File: src/rtl/key_event_queue.sv
// Key/encoder event FIFO with an IRQ/ack handshake toward the host MCU.
// Optional typematic auto-repeat is built when KEY_REPEAT_EN is defined.
module key_event_queue #(
  parameter int DEPTH      = 8,
  parameter int IRQ_RETRY  = 1000,
  parameter int REPEAT_DLY = 500,
  parameter int REPEAT_PER = 100
) (
  input  logic                       CLK_LOW,
  input  logic                       RST,
  input  logic                       KEY_INT,
  input  logic [7:0]                 KEY_DATA,
  input  logic                       CODE_INT,
  input  logic [7:0]                 CODE_DATA,
  output logic                       EVT_VALID,
  output logic [7:0]                 EVT_DATA,
  input  logic                       EVT_ACK,
  output logic                       EVT_IRQ,
  output logic [$clog2(DEPTH):0]     EVT_COUNT,
  output logic                       OVERFLOW,
  input  logic                       OVF_CLR
);

  localparam int AW = $clog2(DEPTH);
  localparam int RW = $clog2(IRQ_RETRY + 1);

  if (DEPTH < 2 || DEPTH > 64 || (DEPTH & (DEPTH - 1)) != 0) begin : g_bad_depth
    $error("key_event_queue: DEPTH must be a power of two in 2..64");
  end
  if (IRQ_RETRY < 1 || REPEAT_DLY < 1 || REPEAT_PER < 1) begin : g_bad_timing
    $error("key_event_queue: IRQ_RETRY, REPEAT_DLY and REPEAT_PER must be >= 1");
  end

  typedef enum logic [1:0] {S_IDLE, S_NOTIFY, S_WAIT} state_t;

  logic [7:0]    mem [DEPTH];
  logic [AW-1:0] wr_ptr, rd_ptr, wr_ptr_p1;
  logic [AW:0]   count, count_nx, free, room;
  logic          pop, drop;
  logic          wr0_en, wr1_en;
  logic [7:0]    wr0_data, wr1_data;
  logic [1:0]    n_wr;
  state_t        state, state_nx;
  logic [RW-1:0] retry_cnt;

`ifdef KEY_REPEAT_EN
  localparam int RMAX = (REPEAT_DLY > REPEAT_PER) ? REPEAT_DLY : REPEAT_PER;
  localparam int RCW  = $clog2(RMAX + 1);

  logic           rep_armed, rep_first, rep_due, rep_try, key_stored;
  logic [5:0]     rep_code;
  logic [RCW-1:0] rep_cnt, rep_target;

  assign rep_target = rep_first ? RCW'(REPEAT_DLY - 1) : RCW'(REPEAT_PER - 1);
  assign rep_due    = rep_armed && (rep_cnt == rep_target);
  // A due repeat yields to any external strobe and retries next cycle.
  assign rep_try    = rep_due && !CODE_INT && !KEY_INT;
`endif

  assign pop       = EVT_ACK && (count != '0);
  assign free      = (AW+1)'(DEPTH) - count + (AW+1)'(pop);
  assign wr_ptr_p1 = wr_ptr + AW'(1);

  // Ingress priority: encoder, key, then repeat; each consumes one free slot.
  always_comb begin
    room     = free;
    drop     = 1'b0;
    wr0_en   = 1'b0;
    wr1_en   = 1'b0;
    wr0_data = '0;
    wr1_data = '0;
`ifdef KEY_REPEAT_EN
    key_stored = 1'b0;
`endif
    if (CODE_INT) begin
      if (room != '0) begin
        wr0_en   = 1'b1;
        wr0_data = CODE_DATA;
        room     = room - (AW+1)'(1);
      end else begin
        drop = 1'b1;
      end
    end
    if (KEY_INT) begin
      if (room != '0) begin
`ifdef KEY_REPEAT_EN
        key_stored = 1'b1;
`endif
        room = room - (AW+1)'(1);
        if (wr0_en) begin
          wr1_en   = 1'b1;
          wr1_data = KEY_DATA;
        end else begin
          wr0_en   = 1'b1;
          wr0_data = KEY_DATA;
        end
      end else begin
        drop = 1'b1;
      end
    end
`ifdef KEY_REPEAT_EN
    if (rep_try) begin
      if (room != '0) begin
        wr0_en   = 1'b1;
        wr0_data = {2'b11, rep_code};
      end else begin
        drop = 1'b1;
      end
    end
`endif
  end

  assign n_wr     = {1'b0, wr0_en} + {1'b0, wr1_en};
  assign count_nx = count + (AW+1)'(n_wr) - (AW+1)'(pop);

  always_ff @(posedge CLK_LOW or negedge RST) begin
    if (!RST) begin
      for (int unsigned i = 0; i < DEPTH; i++) mem[i] <= '0;
      wr_ptr   <= '0;
      rd_ptr   <= '0;
      count    <= '0;
      OVERFLOW <= 1'b0;
    end else begin
      if (wr0_en) mem[wr_ptr]    <= wr0_data;
      if (wr1_en) mem[wr_ptr_p1] <= wr1_data;
      wr_ptr <= wr_ptr + AW'(n_wr);
      rd_ptr <= rd_ptr + AW'(pop);
      count  <= count_nx;
      if (drop)         OVERFLOW <= 1'b1;
      else if (OVF_CLR) OVERFLOW <= 1'b0;
    end
  end

  assign EVT_DATA  = mem[rd_ptr];
  assign EVT_VALID = (count != '0);
  assign EVT_COUNT = count;

`ifdef KEY_REPEAT_EN
  always_ff @(posedge CLK_LOW or negedge RST) begin
    if (!RST) begin
      rep_armed <= 1'b0;
      rep_first <= 1'b0;
      rep_code  <= '0;
      rep_cnt   <= '0;
    end else if (key_stored && KEY_DATA[7:6] == 2'b01) begin
      rep_armed <= 1'b1;
      rep_first <= 1'b1;
      rep_code  <= KEY_DATA[5:0];
      rep_cnt   <= '0;
    end else if (KEY_INT && KEY_DATA[7:6] == 2'b10 && KEY_DATA[5:0] == rep_code) begin
      rep_armed <= 1'b0;
    end else if (rep_due) begin
      // Stored or dropped, the period restarts; a collision holds the count.
      if (rep_try) begin
        rep_cnt   <= '0;
        rep_first <= 1'b0;
      end
    end else if (rep_armed) begin
      rep_cnt <= rep_cnt + RCW'(1);
    end
  end
`endif

  always_ff @(posedge CLK_LOW or negedge RST) begin
    if (!RST) begin
      state     <= S_IDLE;
      retry_cnt <= '0;
    end else begin
      state     <= state_nx;
      retry_cnt <= (state == S_WAIT) ? retry_cnt + RW'(1) : '0;
    end
  end

  always_comb begin
    state_nx = state;
    case (state)
      S_IDLE:   if (count != '0) state_nx = S_NOTIFY;
      S_NOTIFY: state_nx = S_WAIT;
      S_WAIT: begin
        if (pop)                                state_nx = (count_nx != '0) ? S_NOTIFY : S_IDLE;
        else if (count == '0)                   state_nx = S_IDLE;  // drained by an ack taken during NOTIFY
        else if (retry_cnt == RW'(IRQ_RETRY-1)) state_nx = S_NOTIFY;
      end
      default:  state_nx = S_IDLE;
    endcase
  end

  assign EVT_IRQ = (state == S_NOTIFY);

endmodule

File: config.mk
export PLATFORM = asap7
export DESIGN_NAME = key_event_queue
export DESIGN_NICKNAME = d
export VERILOG_FILES = /design/src/rtl/key_event_queue.sv
export SDC_FILE = /design/constraint.sdc
export NUM_CORES = 1
export LEC_CHECK = 0
export ABC_AREA = 1
export BUFFER_PORTS_ARGS = -buffer_cell BUFx2_ASAP7_75t_R
export CAP_MARGIN = 25
export CORE_UTILIZATION = 50
export CORNER = TC
export DETAILED_ROUTE_END_ITERATION = 8
export PLACE_DENSITY = 0.69
export SLEW_MARGIN = 10
export SYNTH_ARGS = -nofsm -noshare
export SYNTH_HDL_FRONTEND = slang
export SYNTH_SLANG_ARGS = --single-unit
File: constraint.sdc
# times in ps, capacitances in fF
create_clock -name CLK_LOW -period 430 [get_ports CLK_LOW]
set_clock_uncertainty 20 [all_clocks]
set_input_delay 43 -clock CLK_LOW [delete_from_list [all_inputs] [get_ports CLK_LOW]]
set_output_delay 43 -clock CLK_LOW [all_outputs]
set_load 2 [all_outputs]
### Word-level counts from Yosys, hierarchy flattened

Cells that the tools add are included.

| word-level totals | value |
|---|---|
| register bits | 87 |
| output and inout bits | 15 |
| word-level logic and storage cells | 89 |

| operators by class | value |
|---|---|
| add/sub/neg operators | 10 |
| order comparisons | 5 |
| eq/ne operators | 5 |
| mux-type cells | 41 |
| bitwise operators | 3 |
| reduce and logical (&&, ||, !) cells | 11 |

Operators by type and width:

| operator | count |
|---|---|
| $bwmux 64 | 2 |
| $mux 64 | 2 |
| $mux 8 | 12 |
| $demux 8 s3 | 2 |
| $bmux 8 s3 | 1 |
| $reduce_bool 4->1 | 4 |
| $mux 1 | 14 |
| $ge 4x4->1 const B | 3 |
| $not 3->4 | 3 |
| $add 10x1->10 const B | 1 |
| $eq 10x10->1 const B | 1 |
| $mux 10 | 1 |
| $lt 4x1->1 const B | 2 |
| $mux 2 | 4 |
| $mux 4 | 2 |
| $pmux 2 s3 | 1 |
| $add 4x1->4 | 1 |
| $add 4x2->4 | 1 |
| $logic_not 4->1 | 1 |
| $ne 4x2->1 const B | 1 |
| $sub 4x1->4 | 1 |
| $sub 4x1->4 const B | 1 |
| $sub 4x4->4 const A | 1 |
| $add 3x1->3 | 1 |
| 10 further kinds | 12 |

### Depth between registers and ports, before layout

| depth | value |
|---|---|
| depth after elaboration | 16 |
| mapped depth | 16 |
| depth with buffers taken out | 15 |

### Worst setup path before layout

OpenSTA, ideal clock, no wires.

| path | value |
|---|---|
| path kind | flip-flop to flip-flop |
| start point | register count[0], in the netlist EVT_COUNT[0] |
| end point | register state[0] |
| library setup time | 22.9 ps |
| data arrival time | 408.8 ps |
| path slack | -21.7 ps |
| cell stages (with the launch flop) | 16 |
| path buffers | 1 |
| period minus slack after synthesis | 451.7 ps |
| cell sequence | DFFASRHQNx1 > BUFx4f > NAND2x2 > OAI21x1 > NOR2x1 > OAI21x1 > AOI211x1 > NOR2x1 > XOR2x2 > NAND2x1 > FAx1 > INVx1 > AND3x1 > NAND3x1 > NOR2x1 > AOI21x1 |

| between the ends | value |
|---|---|
| longest elaborated chain between the ends | 16 |
| elaborated cells on any way between the ends | 28 |
| classes of those cells | add/sub: 6; eq/ne: 2; mux: 13; reduce/logical: 7 |

RTL lines:

| what | RTL line | text |
|---|---|---|
| start, declared | 38 | `logic [AW:0] count, count_nx, free, room;` |
| start signal, assigned | 128 | `count <= count_nx;` |
| parallel branches: the longest is 11 deep, another holds $sub 4x4->4 | - |  |
| $sub 4x1->4 * | 114 | `assign count_nx = count + (AW+1)'(n_wr) - (AW+1)'(pop);` |
| named net count_nx[1] | 38 |  |
| $reduce_bool 4->1 * | 180 | `if (pop) state_nx = (count_nx != '0) ? S_NOTIFY : S_IDLE;` |
| $mux 1 * | 180 |  |
| $mux 2 * | 180 |  |
| $pmux 2 s3 * | 176 | `case (state)` |
| end signal, assigned | 169 | `state <= state_nx;` |
| end, declared | 43 | `state_t state, state_nx;` |

Mark *: on every way through the listed nets, which the timed path passes.
A chain may end at the register's enable or synchronous reset.

### Final worst setup path

Same ends and word-level chain as after synthesis.

==> run metrics <==
root buf cell=BUFx4; TritonCTS Sinks=87; fin. max-slew vios=0; mapped cell area=slightly below 80 µm²; final worst path period share=104.4%; top-count cell post-synth=AO21x1; average wire per standard cell=2.143 µm; Area after DPL=89.14 µm²; Post-DP HPWL=about 1.3 mm; Post-synth top cells=AO21x1, INVx1, DFFASRHQNx1; share of layout cells above drive strength 1=a little over a quarter; M2 WL=around 670 µm; CTS buffer count=9; Final Wtd Congestion=0.5648; Final nets=between 700 and 800; worst slew pin tran=between 150 and 200 ps; Top-Level Pins=37; element type at the critical path end=flip-flop; Routed Antenna Nets=0; Max H-tree Level=3; violated checks=negative setup slack; post-synth top area cell=DFFASRHQNx1; Worst Path Max Fanout=4; DR vias=~6000; Setup WS post-layout=-19.11 ps; Leak=roughly 64 nW; unrepaired setup endpoints after global routing=yes; CP required=472 ps; design area=between 90 and 100 µm²; outcome=finished, violations left; vias in the first global route=about 5500; Iteration-0 DRC Markers=175; syn_area_per_cell=about 0.13 µm²; Max rail drop VDD=around 0.0045 V; clk buf depth=2; xor/xnor share of the synthesized area=under 10%; die width=14.61 µm; CTS tree=done; final WL=between 1.5 and 2 mm; die footprint=approximately 210 µm²; Distinct cells, synth=38; Top Layer Used=M5; gr usage total=between 10% and 20%; Worst Hold Class=input port to asynchronous set/reset pin; drt first pass iters=4; number of diodes=0; fin crit period=449.1 ps; Max Cap Viol=0; vias per inst=between 7 and 8; asr flop ratio synth=between 90% and 100%; M3 routed WL=a little over 900 µm; Synth Instances=just under 600; max frequency=roughly 2.2 GHz; Clock Pin Slew Worst Setup and Hold Paths=roughly 26 ps; largest family of logic cells by synthesized area=compound AO/OA/AOI/OAI gates; synth warn=1; number of remaining DRC errors=0; Hold Vio Cnt, Final=0; setup TNS=-22.75 ps; Seq/Total Area, Yosys=slightly above 40%; largest net degree at the start of global routing=39; first-pass GRT wire length=approximately 2.8 mm; FP Rows=46; Crit Path Category=flip-flop to flip-flop; post-synthesis adder-cell area fraction=less than 1%; Primary FF master, synth=DFFASRHQNx1; Slew HR=around 53%; total grt overflow=0; die height=between 10 and 15 µm; Area contributors post-synth=DFFASRHQNx1, AO21x1, AO221x1; Synth top area share=roughly two fifths; Data arrival, critical path=between 400 and 500 ps; Yosys reg bits=slightly below 90; core area=approximately 160 µm²; startpoint types=flip-flop; area grow syn2layout=16.78%; count of input and output buffers=36; final setup violation count=2; M4 Wirelength=roughly 190 µm; starting density of the core=50.87%; Pwr Density=14780 nW/µm²; complex-gate fraction of the synthesized area=28.94%; post-synthesis simple-gate area fraction=roughly 18%; worst-skew pair later-pin latency=67 ps
report_power, final:
group | total, mW | switching, mW | internal (mW)
clock network | 0.143 | 0.0811 | 0.0622
registers | 0.425 | 0.0742 | 0.351
logic | 0.804 | 0.432 | 0.372
total | 1.37 | 0.587 | 0.785
cell usage in the layout (no fill, tap or decap), drive strengths merged, types with 2 or more instances in the layout:
| master | count |
|---|---|
| TIEHI | 87 |
| OR2 | 2 |
| AO221 | 32 |
| AND3 | 19 |
| DFFASRHQN | 87 |
| NOR2 | 41 |
| XOR2 | 7 |
| NAND2 | 30 |
| OR3 | 4 |
| AND2 | 42 |
| AO21 | 107 |
| OA211 | 2 |
| OA21 | 9 |
| AOI22 | 18 |
| OAI21 | 37 |
| INV | 100 |
| AOI21 | 4 |
| NAND3 | 2 |
| FA | 2 |
| BUF | 110 |
| OR4 | 3 |
| AND4 | 7 |
layout make-up:
cell class / count / area (µm²)
tie: 87 / 3.805
clock buffer: 14 / 1.487
sequential: 87 / 32.98
timing repair buffer: 96 / 7.961
inverter: 98 / 4.505
multi-input combinational: 373 / 39.23
clock inverter: 2 / 0.1750
tap: 92 / 2.683
fill: 862 / 63.44
path summary, 6_finish.rpt:
kind	startpoint	endpoint	slack [ps]	cells after the start
hold / removal	RST	mem[37]$_DFF_PN0_	6	4
hold reg to reg	mem[1]$_DFF_PN0_	mem[1]$_DFF_PN0_	35	1
setup reg to reg	EVT_COUNT[0]$_DFF_PN0_	state[0]$_DFFE_PN0P_	-19	15
min in group CLK_LOW	OVF_CLR	OVERFLOW$_DFFE_PN0P_	6	5
max in group asynchronous	RST	mem[50]$_DFF_PN0_	276	5
setup / recovery	EVT_COUNT[0]$_DFF_PN0_	state[0]$_DFFE_PN0P_	-19	15
routing by layer:
layer / vias to the layer above / GRT usage [%]
M7: - / 0
M4: 32 / 2.094
M1: 2222 / -
M2: 3341 / 25.02
M5: 0 / 2.708
M3: 401 / 22.31
M6: 0 / 0
sequential cells by signal, summed over array words and instances, names as in the netlist:
register and cells:
wr_ptr 3, rd_ptr 3, state 2, OVERFLOW 1, mem 64, EVT_COUNT 4, retry_cnt 10
worst max-delay path, cell delays in order, from the launching register on:
cell and delay, ps:
DFFASRHQNx1 68, BUFx3 28, NOR2x2 12, NOR3x1 23, OAI21x1 20, NOR2x1 19
AOI211x1 25, NOR2x1 21, XOR2x2 39, NAND2x1 12, FAx1 77, INVx1 16
AND3x1 29, NAND3x1 12, NOR2x1 13, AOI21x1 10
repair_timing:
| action | in CTS | in global routing |
|---|---|---|
| pin swaps | 8 | 11 |
| setup endpoints to repair | 2 | 9 |
| hold endpoints to repair | 94 | 0 |
| setup buffers | 4 | 2 |
| hold buffers | 15 | 0 |
| resized for setup | 3 | 6 |
cell families after synthesis:
| family | after synthesis |
|---|---|
| other cells | 1 |
| flops | 87 |
| simple gates | 152 |
| compound gates | 211 |
| buf+inv | 135 |
| xor+xnor | 8 |
| fa+ha+maj | 2 |
metrics by stage:
stage | utilization, % | std cells | total power, mW | setup slack (ps) | hold WS, ps
after floorplan | - | 682 | 1.049 | -20.08 | 1.837
after global placement | 57.04 | 812 | 1.195 | -15.35 | 35.60
after detailed placement | 57.04 | 812 | 1.207 | -22.50 | 36.10
after CTS | 59.18 | 847 | 1.365 | -22.97 | 4.761
after global routing | 59.40 | 849 | 1.424 | -37.89 | 0.2857
final | 59.40 | 849 | 1.372 | -19.11 | 5.662
No activity file was read; power rests on OpenSTA's default activity.
